[config.mk]
export PLATFORM = asap7
export DESIGN_NAME = muldiv_sequencer
export DESIGN_NICKNAME = d
export VERILOG_FILES = /design/src/rtl/muldiv_sequencer_pkg.sv /design/src/rtl/muldiv_iter_datapath.sv /design/src/rtl/muldiv_sequencer.sv
export SDC_FILE = /design/constraint.sdc
export NUM_CORES = 1
export LEC_CHECK = 0
export BUFFER_PORTS_ARGS = -buffer_cell BUFx2_ASAP7_75t_R
export CAP_MARGIN = 20
export CORE_MARGIN = 1.5
export CORE_UTILIZATION = 55
export CORNER = BC
export DETAILED_ROUTE_END_ITERATION = 16
export PLACE_DENSITY = 0.75
export SYNTH_ARGS = -nofsm -noshare
export SYNTH_HDL_FRONTEND = slang
export SYNTH_SLANG_ARGS = --single-unit
[constraint.sdc]
# times in ps, capacitances in fF
create_clock -name clk -period 1040 [get_ports clk]
set_input_delay 52 -clock clk [delete_from_list [all_inputs] [get_ports clk]]
set_output_delay 52 -clock clk [all_outputs]
set_load 10 [all_outputs]
[src/rtl/muldiv_sequencer_pkg.sv]
// ============================================================================
// Module      : muldiv_sequencer_pkg
// Description : Shared types and constants for the RV32M multiply/divide unit.
// Revision    : 1.0 - initial release
// ============================================================================
`default_nettype none

package muldiv_sequencer_pkg;

  localparam int DATA_WIDTH   = 32;
  localparam int MULDIV_CNT_W = $clog2(DATA_WIDTH);

  typedef enum logic [2:0] {
    OP_MUL    = 3'b000,
    OP_MULH   = 3'b001,
    OP_MULHSU = 3'b010,
    OP_MULHU  = 3'b011,
    OP_DIV    = 3'b100,
    OP_DIVU   = 3'b101,
    OP_REM    = 3'b110,
    OP_REMU   = 3'b111
  } muldiv_op_e;

  typedef enum logic [1:0] {
    IDLE = 2'd0,
    CALC = 2'd1,
    DONE = 2'd2
  } muldiv_state_e;

endpackage

`default_nettype wire

[src/rtl/muldiv_iter_datapath.sv]
// ============================================================================
// Module      : muldiv_iter_datapath
// Description : hi/lo/operand registers with one radix-2 shift-add or
//               restoring shift-subtract step per strobe.
// Revision    : 1.0 - initial release
// ============================================================================
`default_nettype none

module muldiv_iter_datapath
  import muldiv_sequencer_pkg::*;
#(
  parameter int XLEN = DATA_WIDTH
) (
  input  logic            clk,
  input  logic            rst_n,
  input  logic            clear_i,
  input  logic            load_i,
  input  logic            step_i,
  input  logic            div_i,
  input  logic [XLEN-1:0] load_hi_i,
  input  logic [XLEN-1:0] load_lo_i,
  input  logic [XLEN-1:0] load_m_i,
  output logic [XLEN-1:0] hi_o,
  output logic [XLEN-1:0] lo_o
);

  logic [XLEN-1:0] hi_q, hi_d;
  logic [XLEN-1:0] lo_q, lo_d;
  logic [XLEN-1:0] m_q,  m_d;
  logic [XLEN:0]   add_sum;
  logic [XLEN:0]   shifted;
  logic [XLEN:0]   diff;

  // Multiply: hi accumulates, lo shifts the multiplier out LSB-first.
  // Divide: {hi,lo} shifts left, hi is the partial remainder, lo the quotient.
  always_comb begin
    add_sum = {1'b0, hi_q} + (lo_q[0] ? {1'b0, m_q} : {(XLEN+1){1'b0}});
    shifted = {hi_q, lo_q[XLEN-1]};
    diff    = shifted - {1'b0, m_q};
    hi_d    = hi_q;
    lo_d    = lo_q;
    m_d     = m_q;
    if (clear_i) begin
      hi_d = '0;
      lo_d = '0;
      m_d  = '0;
    end else if (load_i) begin
      hi_d = load_hi_i;
      lo_d = load_lo_i;
      m_d  = load_m_i;
    end else if (step_i) begin
      if (div_i) begin
        if (!diff[XLEN]) begin
          hi_d = diff[XLEN-1:0];
          lo_d = {lo_q[XLEN-2:0], 1'b1};
        end else begin
          hi_d = shifted[XLEN-1:0];
          lo_d = {lo_q[XLEN-2:0], 1'b0};
        end
      end else begin
        hi_d = add_sum[XLEN:1];
        lo_d = {add_sum[0], lo_q[XLEN-1:1]};
      end
    end
  end

  always_ff @(posedge clk or negedge rst_n) begin
    if (!rst_n) begin
      hi_q <= '0;
      lo_q <= '0;
      m_q  <= '0;
    end else begin
      hi_q <= hi_d;
      lo_q <= lo_d;
      m_q  <= m_d;
    end
  end

  assign hi_o = hi_q;
  assign lo_o = lo_q;

endmodule

`default_nettype wire

[src/rtl/muldiv_sequencer.sv]
// ============================================================================
// Module      : muldiv_sequencer
// Description : Multi-cycle RV32M multiply/divide sequencer beside EX.
//               Optional MULDIV_FAST_MUL_EN: single-cycle multiplies.
// Revision    : 1.0 - initial release
// ============================================================================
`default_nettype none

module muldiv_sequencer
  import muldiv_sequencer_pkg::*;
#(
  parameter int XLEN = DATA_WIDTH
) (
  input  logic            clk,
  input  logic            rst_n,
  input  logic            start_i,
  input  logic [2:0]      op_i,
  input  logic [XLEN-1:0] operand_a_i,
  input  logic [XLEN-1:0] operand_b_i,
  input  logic            flush_i,
  output logic            stall_o,
  output logic            busy_o,
  output logic            done_o,
  output logic [XLEN-1:0] result_o
);

  localparam int              CNT_W   = $clog2(XLEN);
  localparam logic [XLEN-1:0] MIN_NEG = {1'b1, {(XLEN-1){1'b0}}};

  muldiv_state_e   state_q, state_d;
  logic [CNT_W-1:0] cnt_q,  cnt_d;
  muldiv_op_e      op_q,    op_d;
  logic            neg_q,   neg_d;

  muldiv_op_e      op_in;
  logic            a_signed, b_signed, a_neg, b_neg;
  logic [XLEN-1:0] a_mag, b_mag;
  logic            div_zero, div_ovf;
  logic            dp_clear, dp_load, dp_step;
  logic [XLEN-1:0] ld_hi, ld_lo, ld_m;
  logic [XLEN-1:0] hi, lo;
  logic [2*XLEN-1:0] prod_c;
  logic [XLEN-1:0] res;

`ifdef MULDIV_FAST_MUL_EN
  logic signed [XLEN:0]     fa, fb;
  logic signed [2*XLEN-1:0] fprod;
`endif

  always_comb begin
    op_in    = muldiv_op_e'(op_i);
    a_signed = (op_in == OP_MULH) || (op_in == OP_MULHSU) ||
               (op_in == OP_DIV)  || (op_in == OP_REM);
    b_signed = (op_in == OP_MULH) || (op_in == OP_DIV) || (op_in == OP_REM);
    a_neg    = a_signed & operand_a_i[XLEN-1];
    b_neg    = b_signed & operand_b_i[XLEN-1];
    a_mag    = a_neg ? (~operand_a_i + 1'b1) : operand_a_i;
    b_mag    = b_neg ? (~operand_b_i + 1'b1) : operand_b_i;
    div_zero = op_in[2] && (operand_b_i == '0);
    div_ovf  = ((op_in == OP_DIV) || (op_in == OP_REM)) &&
               (operand_a_i == MIN_NEG) && (operand_b_i == '1);
  end

`ifdef MULDIV_FAST_MUL_EN
  always_comb begin
    fa    = {a_signed & operand_a_i[XLEN-1], operand_a_i};
    fb    = {b_signed & operand_b_i[XLEN-1], operand_b_i};
    fprod = $signed({{(XLEN-1){fa[XLEN]}}, fa}) * $signed({{(XLEN-1){fb[XLEN]}}, fb});
  end
`endif

  always_comb begin
    state_d  = state_q;
    cnt_d    = cnt_q;
    op_d     = op_q;
    neg_d    = neg_q;
    dp_clear = 1'b0;
    dp_load  = 1'b0;
    dp_step  = 1'b0;
    ld_hi    = '0;
    ld_lo    = '0;
    ld_m     = '0;
    if (flush_i) begin
      state_d  = IDLE;
      cnt_d    = '0;
      dp_clear = 1'b1;
    end else begin
      case (state_q)
        IDLE: begin
          if (start_i) begin
            op_d    = op_in;
            dp_load = 1'b1;
            if (div_zero || div_ovf) begin
              // Architected special results are loaded raw and bypass sign fix-up.
              state_d = DONE;
              neg_d   = 1'b0;
              ld_hi   = div_zero ? operand_a_i : '0;
              ld_lo   = div_zero ? '1 : MIN_NEG;
            end else if (op_in[2]) begin
              state_d = CALC;
              cnt_d   = CNT_W'(XLEN - 1);
              neg_d   = (op_in == OP_REM) ? a_neg : (a_neg ^ b_neg);
              ld_lo   = a_mag;
              ld_m    = b_mag;
            end else begin
`ifdef MULDIV_FAST_MUL_EN
              state_d = DONE;
              neg_d   = 1'b0;
              ld_hi   = fprod[2*XLEN-1:XLEN];
              ld_lo   = fprod[XLEN-1:0];
`else
              state_d = CALC;
              cnt_d   = CNT_W'(XLEN - 1);
              neg_d   = a_neg ^ b_neg;
              ld_lo   = b_mag;
              ld_m    = a_mag;
`endif
            end
          end
        end
        CALC: begin
          dp_step = 1'b1;
          if (cnt_q == '0) begin
            state_d = DONE;
          end else begin
            cnt_d = cnt_q - 1'b1;
          end
        end
        DONE:    state_d = IDLE;
        default: state_d = IDLE;
      endcase
    end
  end

  always_ff @(posedge clk or negedge rst_n) begin
    if (!rst_n) begin
      state_q <= IDLE;
      cnt_q   <= '0;
      op_q    <= OP_MUL;
      neg_q   <= 1'b0;
    end else begin
      state_q <= state_d;
      cnt_q   <= cnt_d;
      op_q    <= op_d;
      neg_q   <= neg_d;
    end
  end

  muldiv_iter_datapath #(
    .XLEN (XLEN)
  ) u_datapath (
    .clk       (clk),
    .rst_n     (rst_n),
    .clear_i   (dp_clear),
    .load_i    (dp_load),
    .step_i    (dp_step),
    .div_i     (op_q[2]),
    .load_hi_i (ld_hi),
    .load_lo_i (ld_lo),
    .load_m_i  (ld_m),
    .hi_o      (hi),
    .lo_o      (lo)
  );

  // Result depends only on registered state; flush merely masks it.
  always_comb begin
    prod_c = neg_q ? (~{hi, lo} + 1'b1) : {hi, lo};
    res    = '0;
    case (op_q)
      OP_MUL:                        res = prod_c[XLEN-1:0];
      OP_MULH, OP_MULHSU, OP_MULHU:  res = prod_c[2*XLEN-1:XLEN];
      OP_DIV, OP_DIVU:               res = neg_q ? (~lo + 1'b1) : lo;
      OP_REM, OP_REMU:               res = neg_q ? (~hi + 1'b1) : hi;
      default:                       res = '0;
    endcase
  end

  assign stall_o  = rst_n & start_i & ~flush_i & (state_q != DONE);
  assign busy_o   = (state_q != IDLE);
  assign done_o   = (state_q == DONE) & ~flush_i;
  assign result_o = done_o ? res : '0;

endmodule

`default_nettype wire

* Word level (Yosys, flattened, before mapping)
Cells that the tools add are included.
** Word-level totals
- Logic and storage cells :: 127
- Register bits after elaboration :: 107
- Output and inout port bits :: 35
** Operators by class
- Muxes and demuxes :: 55
- Bitwise gates (word level) :: 13
- Reduce and logical (&&, ||, !) cells :: 24
- $add $sub $neg :: 8
- Equal/unequal tests :: 20
** Operator list (number)
- 2-to-1 mux 32 bit :: 32
- adder 32 x 1 -> 32 bit, second input constant :: 4
- NOT 32 bit :: 4
- case mux 32 bit (4 select lines) :: 1
- adder 64 x 1 -> 64 bit, second input constant :: 1
- == test 32 bit, second input constant :: 2
- 2-to-1 mux 64 bit :: 1
- NOT 64 bit :: 1
- adder 32 x 33 -> 33 bit :: 1
- subtractor 33 x 32 -> 33 bit :: 1
- zero test 32 bit :: 1
- 2-to-1 mux 31 bit :: 1
- 2-to-1 mux 5 bit :: 4
- == test 3 bit, second input constant :: 6
- inequality test 3 bit, second input constant :: 4
- 2-to-1 mux 1 bit :: 10
- case mux 5 bit (2 select lines) :: 1
- == test 3 x 2 -> 1 bit, second input constant :: 3
- 2-to-1 mux 2 bit :: 4
- logical OR 1 bit :: 7
- AND 1 bit :: 6
- == test 3 x 1 -> 1 bit, second input constant :: 2
- nonzero test 3 bit :: 2
- zero test 5 bit :: 1
- other kinds (16) :: 20

* Depth between registers and ports, before layout
Gate-level depths: netlist of the first run.
- Depth in word-level cells :: 13
- Mapped depth :: 18
- Mapped depth without buffers :: 13

* Modules after synthesis
From an unflattened synthesis of the first run, not the netlist that was laid out.
** Unflattened totals
- Cells, all modules :: 2450
- Area total of the unflattened synthesis :: 287.313 sq um
** Modules (own cells, without submodules)
- muldiv_iter_datapath :: area an instance 183.446 sq um, cells an instance 1494, sequential area each 36.392 sq um, times used 1
- muldiv_sequencer :: area an instance 103.868 sq um, cells an instance 956, sequential area each 4.170 sq um, times used 1

* Worst setup path before layout of the first run
OpenSTA, ideal clock, no wires.
- Path type :: reg-to-reg
- Start :: register u_datapath.lo_q[0] (netlist: u_datapath.lo_o[0])
- End :: register u_datapath.hi_q[29] (netlist: u_datapath.hi_o[29])
- Arrival time :: 428.0 ps
- Clock period less this slack :: 442.7 ps
- Stages on the path, launching flop included :: 19
- Setup slack :: 597.3 ps
- Buffers on the path :: 6
- Cell sequence :: DFFASRHQNx1 BUFx3 BUFx4f BUFx4f BUFx2 BUFx2 BUFx2 OR3x1 FAx1 OA21x2 OA21x2 OAI21x1 AO221x1 AO21x1 AND2x2 OA31x2 XNOR2x2 AO221x1 OA21x2
** Between the ends
- Word-level cells in the longest chain between the ends :: 6
** Ends and longest elaborated chain
- start, declared :: RTL line muldiv_iter_datapath.sv:28 : logic [XLEN-1:0] lo_q, lo_d;
- start signal, assigned :: RTL line muldiv_iter_datapath.sv:74 : lo_q <= lo_d;
- 2-to-1 mux 32 bit :: RTL line muldiv_iter_datapath.sv:37 : add_sum = {1'b0, hi_q} + (lo_q[0] ? {1'b0, m_q} : {(XLEN+1){1'b0}});
- adder 32 x 33 -> 33 bit :: RTL line muldiv_iter_datapath.sv:37
- 2-to-1 mux 32 bit :: RTL line muldiv_iter_datapath.sv:52 : if (div_i) begin
- 2-to-1 mux 32 bit :: RTL line muldiv_iter_datapath.sv:51 : end else if (step_i) begin
- 2-to-1 mux 32 bit :: RTL line muldiv_iter_datapath.sv:47 : end else if (load_i) begin
- 2-to-1 mux 32 bit :: RTL line muldiv_iter_datapath.sv:43 : if (clear_i) begin
- end signal, assigned :: RTL line muldiv_iter_datapath.sv:73 : hi_q <= hi_d;
- end, declared :: RTL line muldiv_iter_datapath.sv:27 : logic [XLEN-1:0] hi_q, hi_d;
Every way passes these cells. The select of a mux whose other input is x is not followed.
A chain may end at the register's enable or synchronous reset.

* Worst setup path after layout of the first run
- Start :: register u_datapath.hi_q[7] (netlist: u_datapath.hi_o[7])
- End :: register u_datapath.hi_q[27] (netlist: u_datapath.hi_o[27])
** Between the ends
- Word-level cells in the longest chain between the ends :: 6
** Ends and longest elaborated chain
- subtractor 33 x 32 -> 33 bit :: RTL line muldiv_iter_datapath.sv:39 : diff = shifted - {1'b0, m_q};
- 2-to-1 mux 32 bit :: RTL line muldiv_iter_datapath.sv:53 : if (!diff[XLEN]) begin
- 2-to-1 mux 32 bit * :: RTL line muldiv_iter_datapath.sv:52
- 2-to-1 mux 32 bit * :: RTL line muldiv_iter_datapath.sv:51
- 2-to-1 mux 32 bit * :: RTL line muldiv_iter_datapath.sv:47
- 2-to-1 mux 32 bit * :: RTL line muldiv_iter_datapath.sv:43
Mark *: on every way between the ends. The rest lies on a longest branch, timed or not. The select of a mux whose other input is x is not followed.

==> out/results.ini, run 1 <==
[sta]
fmax_ghz = 1.97
slew_headroom_pct = -16.2
hold_viol = 0
worst_pin_slew_ps = 372
setup_tns_ps = 0
final.setup_skew_ps = 4.69
finalMaxSlewViolations = 53
fin_crit_sh_pct = 48.8
rsz0062_at_grt = false
setup_violations = 0
fin_crit_ps = 507

[status]
status = finished, violations left
failed_checks = max-slew violations

[clocking]
clock-sinks = 107
cts.repair.resized = 0
clk_latency_ps = 48
root_buffer = BUFx8
cts_max_level = 3
cts_tree = built
path_clk_slew_ps = 18
cts_made_buffers = 9
cts_buffer_depth = 2

[critical_path]
ff2ff_setup_slack_ps = 533
path_class = reg2reg
crit_required_ps = 1083
start_kind = flop
end_kind = flop
crit_fanout = 27
worstPathArrival_ps = 550

[floorplan]
die_h_um = 24.3
num_rows = 78
start_util_pct = 55.7
dieArea_sq_um = 591
core-area_sq_um = 448
io_pins = 106
die_w_um = 24.3

[power]
switching_share_pct = 47.6
ir_drop_uv = 4880
pwr-share-clk_pct = 4.1
intPower_uw = 1550
switching_power_uw = 1410
power.leakage_uw = 0.167
p_per_area_nw_per_um2 = 11600
comb_power_share_pct = 80.7
pwr-share-seq_pct = 15.2

[route]
dr.first_iter.drc_count = 649
routedWlPerCell_um = 3.34
vias_per_cell = 9.38
postRouteAntennaNets = 0
finalWirelength_mm = 7.71
drc_errors = 0
drt_first_pass_iters = 4
vias = 21638

[cells_and_area]
drive_gt1_share_pct = 41.5
antenna-diode-count = 0
final_nets = 2220
fin_util_pct = 57.3
syn_to_final_growth_pct = 2.94

[global_routing]
overflow = 0
grtUsageTotal_pct = 15.1
first_global_vias = 18359
grt_pass1_wl_mm = 11.1
grt_max_degree = 106

[synthesis]
yosysTopAreaCellShare_pct = 16.2
avgSynthCellArea_sq_um = 0.119
yosys.area.top_type = DFFASRHQNx1
ys_warn_count = 1
syn_inst = 2099
ys_async_sr_fraction_pct = 100
ys_top_cells_by_area = DFFASRHQNx1 16%, XNOR2x2 12%, AO21x1 7.7%
yosys-top-cells-count = 221 x AO21x1, 192 x XNOR2x2, 189 x AND2x2
netlist_area_sq_um = 250
ys_ff_latch = 107
synth.most_common_cell = AO21x1
ys_seq_area_share_pct = 16.2
ys_types = 53
ys.flop_type = DFFASRHQNx1

[placement]
gp_congestion = 0.667
port_buffers = 105
dp_hpwl_mm = 6.01

[hold_path]
hold_path_class = in2async

[job]
drv_cap = 0

==> final timing paths <==
check,from,to,depth (start not counted)
setup / recovery,u_datapath.hi_o[7],u_datapath.hi_o[27],11
hold / removal,rst_n,u_datapath.hi_o[31],2
setup reg to reg,u_datapath.hi_o[7],u_datapath.hi_o[27],11
hold reg to reg,cnt_q[4],cnt_q[4],1
max in group asynchronous,rst_n,u_datapath.hi_o[16],3
min in group clk,op_i[1],op_q[1],2
==> critical path, cell delays in order, from the launching register on <==
cell and delay [ps]:
DFFASRHQNx1 77, INVx1 39, OA211x2 41, OA21x2 20
OR2x2 20, AOI221x1 19, AO21x1 21, AND3x1 86
NOR2x2 66, OA211x2 37, OR5x1 31, OA211x2 26
==> cell type report <==
cell class | count | area [sq um]
clock buffers | 9 | 1.57
repair buffers | 117 | 9.27
clock inverters | 7 | 1.87
inverters | 94 | 4.30
flip-flops and latches | 107 | 40.6
tie cells | 107 | 4.68
well taps | 156 | 4.55
fillers | 2419 | 191
multi-input cells | 1711 | 190
==> state kept, by name (all words and copies together) (netlist names) <==
signal and flops:
state_q 2, neg_q 1, u_datapath.m_q 32, u_datapath.hi_o 32, op_q 3, cnt_q 5, u_datapath.lo_o 32
==> cells in the final DEF (no fill, tap or decap), types with 5 or more instances in the layout <==
master         n
AO32x1        56
BUFx2        106
OA211x2       39
OA22x2         6
OAI22x1       25
AO22x1        33
AOI211x1       5
AND2x2       189
MAJx2         37
AO21x2         5
OR3x1         86
NAND3x1        5
OA21x2       142
NOR3x1         9
AO221x1       42
AOI22x1       13
AO222x2        5
OR2x2         69
AND4x1        31
NAND2x1      114
BUFx8          9
AO21x1       221
XNOR2x1        9
INVx2          9
OAI21x1       78
NOR2x1        74
BUFx3          6
DFFASRHQNx1  107
INVx1         83
OR5x1         15
XNOR2x2      192
AOI21x1       29
XOR2x2        45
AO31x2         6
AND3x1        84
TIEHIx1      107
OR4x1         17
AND5x1        10
==> logic make-up (layout without fill, tap and decap cells) <==
| kind of cell | count (synthesis) | in the layout | synth area share [%] |
|---|---|---|---|
| simple gates | 708 | 708 | 26.0 |
| buf+inv | 280 | 227 | 7.56 |
| xor+xnor | 246 | 246 | 15.9 |
| compound gates | 718 | 718 | 32.2 |
| fa+ha+maj | 39 | 39 | 2.11 |
| flops | 107 | 107 | 16.2 |
| other cells | 1 | 107 | 0.0175 |
==> power groups by stage <==
stage | Sequential [uW] | Clock (uW) | Combinational [uW]
final | 452 | 120 | 2400
after global placement | 445 | 0 | 2330
after global routing | 456 | 124 | 2460
after detailed placement | 447 | 0 | 2350
after CTS | 443 | 119 | 2360
after floorplan | 283 | 0 | 2280
==> per-layer routing <==
layer | GRT usage, % | vias up | wire length [um]
M4 | 5.89 | 190 | 1300
M7 | 0 | - | 0
M5 | 4.15 | 9 | 312
M2 | 33.1 | 11791 | 2380
M3 | 30.8 | 2177 | 3710
M1 | - | 7471 | -
M6 | 0 | 0 | 9
==> metrics by stage <==
step / setup WS, ps / instances / hold WS (ps) / cell area (sq um) / power [uW]
3_5_place_dp: 556 / 2290 / 38.5 / 253 / 2800
3_3_place_gp: 560 / 2288 / 37.8 / 253 / 2780
2_1_floorplan: 597 / 2205 / 35.1 / 254 / 2560
5_1_grt: 529 / 2308 / 10.5 / 257 / 3030
6_report: 533 / 2308 / 10.6 / 257 / 2970
4_1_cts: 554 / 2307 / 10.1 / 257 / 2920
==> what timing repair did <==
item,in CTS,in global routing
endpoints found under the hold margin,2,0
hold buffers,1,0
setup buffers,0,0
(Power assumes the default switching activity.)
==> inputs of run 2 (changes only) <==
Clock period 1040 ps to 490 ps, I/O delays scaled along.
==> run 2 against run 1 <==
The flow now finishes without violations. Via count decreased by 1.3%. Global-route usage decreased by 0.58 points. Setup slack got worse by 490 ps. Core utilization increased by 0.62 points. Combinational power increased by 110%. Clock skew decreased by 0.99 ps. Largest power group unchanged. Highest routed layer unchanged.
==> out/results.ini, run 2 (same netlist as run 1, synthesis figures left out) <==
[status]
status = completed  ; was finished, violations left

[cells_and_area]
final_nets = 2255  ; was 2220
regArea_sq_um = 40.6  ; unchanged
final_common_cell = AO21x1  ; unchanged
drive_gt1_share_pct = 42.5  ; was 41.5%
final_cell_area_sq_um = 260  ; was 257 sq um
multiInputGateArea_sq_um = 190  ; unchanged
syn_to_final_growth_pct = 4.05  ; was 2.94%
final_cells = 2343  ; was 2308
fillers = 2367  ; was 2419
layout_common_cells = 221 x AO21x1, 192 x XNOR2x2, 189 x AND2x2  ; unchanged
antenna-diode-count = 0  ; unchanged

[sta]
timing.final.ws_setup_ps = 43.5  ; was 533 ps
fin_crit_sh_pct = 91.1
slew_headroom_pct = 32.7  ; was -16.2%
rsz0062_at_grt = false  ; unchanged
finalMaxSlewViolations = 0  ; was 53
worst_pin_slew_ps = 215  ; was 372 ps
final.setup_skew_ps = 3.71  ; was 4.69 ps
fmax_ghz = 2.24
setup_tns_ps = 0  ; unchanged
fin_crit_ps = 447
setup_violations = 0  ; unchanged
hold_viol = 0  ; unchanged

[critical_path]
worstPathArrival_ps = 422  ; was 550 ps
cp_slowest_stage_delay_ps = 76  ; was 86 ps
worst-path-buf-inv = 1  ; unchanged
start_kind = flop  ; unchanged
crit_required_ps = 466  ; was 1083 ps
crit_fanout = 9  ; was 27
crit_family = simple AND/OR/NAND/NOR gates  ; unchanged
path_class = reg2out  ; was reg2reg
crit_start = u_datapath.lo_o[0]  ; was u_datapath.hi_o[7]
critical_path.cell_chain = AND5x2 > AND4x1 > AND3x1 > AND3x1 > AO21x1 > OA21x2 > AND2x2 > OA21x2 > XNOR2x2 > AO21x1 > AND2x2 > BUFx2  ; was INVx1 > OA211x2 > OA21x2 > OR2x2 > AOI221x1 > AO21x1 > AND3x1 > NOR2x2 > OA211x2 > OR5x1 > OA211x2
r2r_start = u_datapath.m_q[1]  ; was u_datapath.hi_o[7]
cp_slowest_cell = DFFASRHQNx1  ; was AND3x1
end_kind = output pin  ; was flop

[clocking]
cts_tree = built  ; unchanged
cts_buffer_depth = 2  ; unchanged
cts_max_level = 3  ; unchanged
clock-sinks = 107  ; unchanged
root_buffer = BUFx8  ; unchanged
path_clk_slew_ps = 19  ; was 18 ps
clk_latency_ps = 47  ; was 48 ps
cts_made_buffers = 9  ; unchanged
cts.repair.resized = 0  ; unchanged

[power]
switching_power_uw = 2930  ; was 1410 uW
power.leakage_uw = 0.170  ; was 0.167 uW
pwr-share-seq_pct = 13.6  ; was 15.2%
ir_drop_uv = 7530  ; was 4880 uV
pwr-share-clk_pct = 4.1  ; about the same
switching_share_pct = 47.1  ; was 47.6%
p_per_area_nw_per_um2 = 23900  ; was 11600 nW/um^2
fin_total_pwr_uw = 6220  ; was 2970 uW
comb_power_share_pct = 82.2  ; was 80.7%
intPower_uw = 3290  ; was 1550 uW

[hold_path]
hold_path_class = in2async  ; unchanged

[route]
finalWirelength_mm = 7.41  ; was 7.71 mm
wl_m4_mm = 1.19  ; was 1.30 mm
vias = 21350  ; was 21638
postRouteAntennaNets = 0  ; unchanged
m3_length_mm = 3.58  ; was 3.71 mm
wl_m2_mm = 2.38  ; about the same
drt_first_pass_iters = 5  ; was 4
routedWlPerCell_um = 3.16  ; was 3.34 um
vias_per_cell = 9.11  ; was 9.38
drc_errors = 0  ; unchanged
dr.first_iter.drc_count = 613  ; was 649

[placement]
dp.cells = 2319  ; was 2290
dp_hpwl_mm = 5.86  ; was 6.01 mm
gp_congestion = 0.631  ; was 0.667
place_ws_ps = 74.6  ; was 556 ps
place_area_sq_um = 256  ; was 253 sq um
port_buffers = 105  ; unchanged

[global_routing]
grt_max_degree = 81  ; was 106
first_global_vias = 18172  ; was 18359
grtUsageTotal_pct = 14.6  ; was 15.1%
overflow = 0  ; unchanged
grt_pass1_wl_mm = 10.7  ; was 11.1 mm

[floorplan]
dieArea_sq_um = 591  ; unchanged
io_pins = 106  ; unchanged
num_rows = 78  ; unchanged
die_h_um = 24.3  ; unchanged
die_w_um = 24.3  ; unchanged
start_util_pct = 55.7  ; unchanged
core-area_sq_um = 448  ; unchanged

[job]
drv_cap = 0  ; unchanged

==> run 2: cell count changes in the layout (fill, tap and decap cells not counted) <==
cell	before	now
BUFx2	106	113
CKINVDCx10	1	2
BUFx6f	2	6
BUFx12f	2	0
CKINVDCx6p67	1	2
BUFx3	6	33
CKINVDCx8	3	1
BUFx10	1	0
==> run 2: power groups by stage <==
stage	sequential [uW]	clock, uW	combinational, uW
6_report	848	256	5110
3_5_place_dp	844	0	5030
2_1_floorplan	600	0	4840
4_1_cts	835	254	5050
5_1_grt	856	264	5230
3_3_place_gp	838	0	4990
==> run 2: worst paths after layout <==
kind                       cells past startpoint  slack (ps)                  end
setup / recovery                              12          43         result_o[17]
hold reg to reg                                1          39             cnt_q[4]
max in group asynchronous                      3         360    u_datapath.m_q[8]
setup reg to reg                              12          63  u_datapath.hi_o[27]
min in group clk                               3           4  u_datapath.hi_o[14]
hold / removal                                 2           2  u_datapath.lo_o[18]
==> run 2: per-layer routing <==
layer	up-vias	global-route usage [%]	part of all wire [%]
M4	188	4.20	16
M7	-	0	0
M6	0	0	0.094
M3	2077	29.8	48
M1	7539	-	-
M5	4	3.32	3.6
M2	11542	33.5	32
==> run 2: metrics by stage <==
step,hold slack (ps),util [%]
3_3_place_gp,37.8,57.1
4_1_cts,0.0156,58.0
3_5_place_dp,39.3,57.1
2_1_floorplan,7.60,-
5_1_grt,2.65,58.0
6_report,1.96,58.0
==> run 2: layout make-up <==
type | instances | share of cell area (%)
Clock buffer | 9 | 0.606
Clock inverter | 7 | 0.741
Inverter | 94 | 1.66
Multi-Input combinational cell | 1711 | 73.2
Sequential cell | 107 | 15.6
Tap cell | 156 | 1.75
Tie cell | 107 | 1.80
Timing Repair Buffer | 152 | 4.62
==> run 2: repair_timing <==
| action | 4_1_cts | 5_1_grt |
|---|---|---|
| setup buffers | 0 | 0 |
| hold buffers | 8 | 0 |
| hold endpoints to repair | 34 | 0 |
==> inputs of run 3 (changes only) <==
==> constraint.sdc (replaced) <==
# times in ps, capacitances in fF
create_clock -name clk -period 490 [get_ports clk]
set_input_delay 147 -clock clk [delete_from_list [all_inputs] [get_ports clk]]
set_output_delay 147 -clock clk [all_outputs]
set_load 10 [all_outputs]
==> run 3 against run 2 <==
The flow now finishes with violations (negative setup slack). Non-clock buffer count rose by 53. Setup slack worse by 51 ps. First-iteration DRC count increased by 11%. Sequential share of layout area is 0.38 points lower. Core utilization grew 1.4 points. Worst hold slack improved by 38 ps. Clock power decreased by 7%.
==> out/results.ini, run 3 (same netlist as run 1, synthesis figures left out) <==
[status]
status = finished, violations left  ; was completed
failed_checks = negative setup slack

[power]
pwr-share-clk_pct = 3.7  ; was 4.1%
switching_share_pct = 46.8  ; was 47.1%
ir_drop_uv = 7430  ; was 7530 uV
power.leakage_uw = 0.180  ; was 0.170 uW
switching_power_uw = 3010  ; was 2930 uW
p_per_area_nw_per_um2 = 24200  ; was 23900 nW/um^2
fin_total_pwr_uw = 6430  ; was 6220 uW
intPower_uw = 3420  ; was 3290 uW
comb_power_share_pct = 85.1  ; was 82.2%
pwr-share-seq_pct = 11.1  ; was 13.6%

[route]
drt_first_pass_iters = 5  ; unchanged
vias = 22208  ; was 21350
vias_per_cell = 9.26  ; was 9.11
drc_errors = 0  ; unchanged
routedWlPerCell_um = 3.24  ; was 3.16 um
dr.first_iter.drc_count = 681  ; was 613
postRouteAntennaNets = 0  ; unchanged
finalWirelength_mm = 7.77  ; was 7.41 mm

[critical_path]
crit_required_ps = 343  ; was 466 ps
start_kind = flop  ; unchanged
path_class = reg2out  ; unchanged
cp_slowest_cell = DFFASRHQNx1  ; unchanged
crit_start = u_datapath.lo_o[4]  ; was u_datapath.lo_o[0]
crit_top_cell = OA21x2
cp_slowest_stage_delay_ps = 46  ; was 76 ps
critical_path.cell_chain = AND5x2 > AND4x2 > AND2x4 > AND3x1 > AO21x2 > OA21x2 > OA21x2 > NOR2x2 > OA21x2 > AO32x1 > AND2x2 > BUFx6f  ; was AND5x2 > AND4x1 > AND3x1 > AND3x1 > AO21x1 > OA21x2 > AND2x2 > OA21x2 > XNOR2x2 > AO21x1 > AND2x2 > BUFx2
crit_fanout = 8  ; was 9
end_kind = output pin  ; unchanged
worstPathArrival_ps = 351  ; was 422 ps
r2r_start = u_datapath.lo_o[0]  ; was u_datapath.m_q[1]

[cells_and_area]
final_cell_area_sq_um = 266  ; was 260 sq um
final_common_cell = AO21x1  ; unchanged
antenna-diode-count = 0  ; unchanged
drive_gt1_share_pct = 44.0  ; was 42.5%
syn_to_final_growth_pct = 6.65  ; was 4.05%
layout_common_cells = 221 x AO21x1, 192 x XNOR2x2, 183 x AND2x2  ; was 221 x AO21x1, 192 x XNOR2x2, 189 x AND2x2
fin_util_pct = 59.4  ; was 58.0%
final_nets = 2309  ; was 2255

[sta]
fmax_ghz = 2.01  ; was 2.24 GHz
fin_crit_sh_pct = 102  ; was 91.1%
setup_tns_ps = -63.7  ; was 0 ps
hold_viol = 0  ; unchanged
setup_violations = 15  ; was 0
slew_headroom_pct = 10.4  ; was 32.7%
timing.final.ws_setup_ps = -7.55  ; was 43.5 ps
fin_crit_ps = 498  ; was 447 ps
rsz0062_at_grt = true  ; was false
final.setup_skew_ps = 4.15  ; was 3.71 ps
finalMaxSlewViolations = 0  ; unchanged
worst_pin_slew_ps = 287  ; was 215 ps

[placement]
gp_congestion = 0.646  ; was 0.631
port_buffers = 105  ; unchanged
dp_hpwl_mm = 6.13  ; was 5.86 mm
place_area_sq_um = 260  ; was 256 sq um

[clocking]
cts_buffer_depth = 2  ; unchanged
cts_max_level = 3  ; unchanged
cts_tree = built  ; unchanged
clock-sinks = 107  ; unchanged
cts_made_buffers = 9  ; unchanged
root_buffer = BUFx8  ; unchanged
path_clk_slew_ps = 17  ; was 19 ps
clk_latency_ps = 47  ; about the same

[global_routing]
overflow = 0  ; unchanged
grtUsageTotal_pct = 15.2  ; was 14.6%
grt_pass1_wl_mm = 11.2  ; was 10.7 mm
grt_max_degree = 93  ; was 81
first_global_vias = 18994  ; was 18172

[hold_path]
hold_path_class = reg2reg  ; was in2async
worstHoldStart = cnt_q[4]

[floorplan]
die_h_um = 24.3  ; unchanged
dieArea_sq_um = 591  ; unchanged
io_pins = 106  ; unchanged
core-area_sq_um = 448  ; unchanged
num_rows = 78  ; unchanged
start_util_pct = 55.7  ; unchanged
die_w_um = 24.3  ; unchanged

[job]
drv_cap = 0  ; unchanged

## run 3: path summary, 6_finish.rpt
check	end	slack, ps	depth (start not counted)
worst max-delay path	result_o[22]	-8	12
worst min-delay path	cnt_q[4]	40	1
worst max register to register	u_datapath.hi_o[28]	4	13
worst min register to register	cnt_q[4]	40	1
max in group asynchronous	u_datapath.lo_o[31]	277	3
min in group asynchronous	u_datapath.hi_o[31]	121	2
## run 3: cell type report
type	count	area (sq um)
Multi-Input combinational cell	1712	191
Fill cell	2387	182
Sequential cell	107	40.6
Timing Repair Buffer	205	18.5
Tie cell	107	4.68
Tap cell	156	4.55
Inverter	94	4.30
Clock buffer	12	2.00
Clock inverter	4	0.583
## run 3: what timing repair did
item / in CTS / in global routing
resized for setup: 65 / 16
pin swaps: 19 / 18
gates cloned: 1 / 0
hold endpoints to repair: 0 / 0
hold buffers: 0 / 0
setup buffers: 8 / 3
endpoints found under the setup margin: 25 / 25
## run 3: critical path, delay by kind of cell, from the launching register on
kind            cells  cell delay [ps]
simple gates        6              133
flops               1               46
compound gates      5              106
buf+inv             1               16
## run 3: metrics by stage
stage / instances / worst slack, ps / hold WS (ps)
finish: 2397 / -7.55 / 39.5
detailed placement: 2369 / 15.8 / 39.5
global route: 2397 / -13.0 / 40.1
CTS: 2394 / -8.18 / 39.8
floorplan: 2205 / 27.2 / 37.0
global placement: 2369 / 18.8 / 38.2
## run 3: routing by layer
layer	share of wire, %	track usage (%)	routed length, um	vias up
M7	0	0	0	-
M6	0	0	0	0
M5	3.5	3.52	269	0
M4	17	5.22	1330	199
M3	48	31.4	3770	2363
M2	31	33.9	2410	11997
M1	-	-	-	7649
## run 3: power groups by stage
stage / combinational (uW) / clock [uW] / sequential [uW]
final: 5480 / 239 / 717
after detailed placement: 5290 / 0 / 715
after global placement: 5250 / 0 / 709
after floorplan: 4840 / 0 / 600
after CTS: 5370 / 235 / 706
after global routing: 5600 / 245 / 721
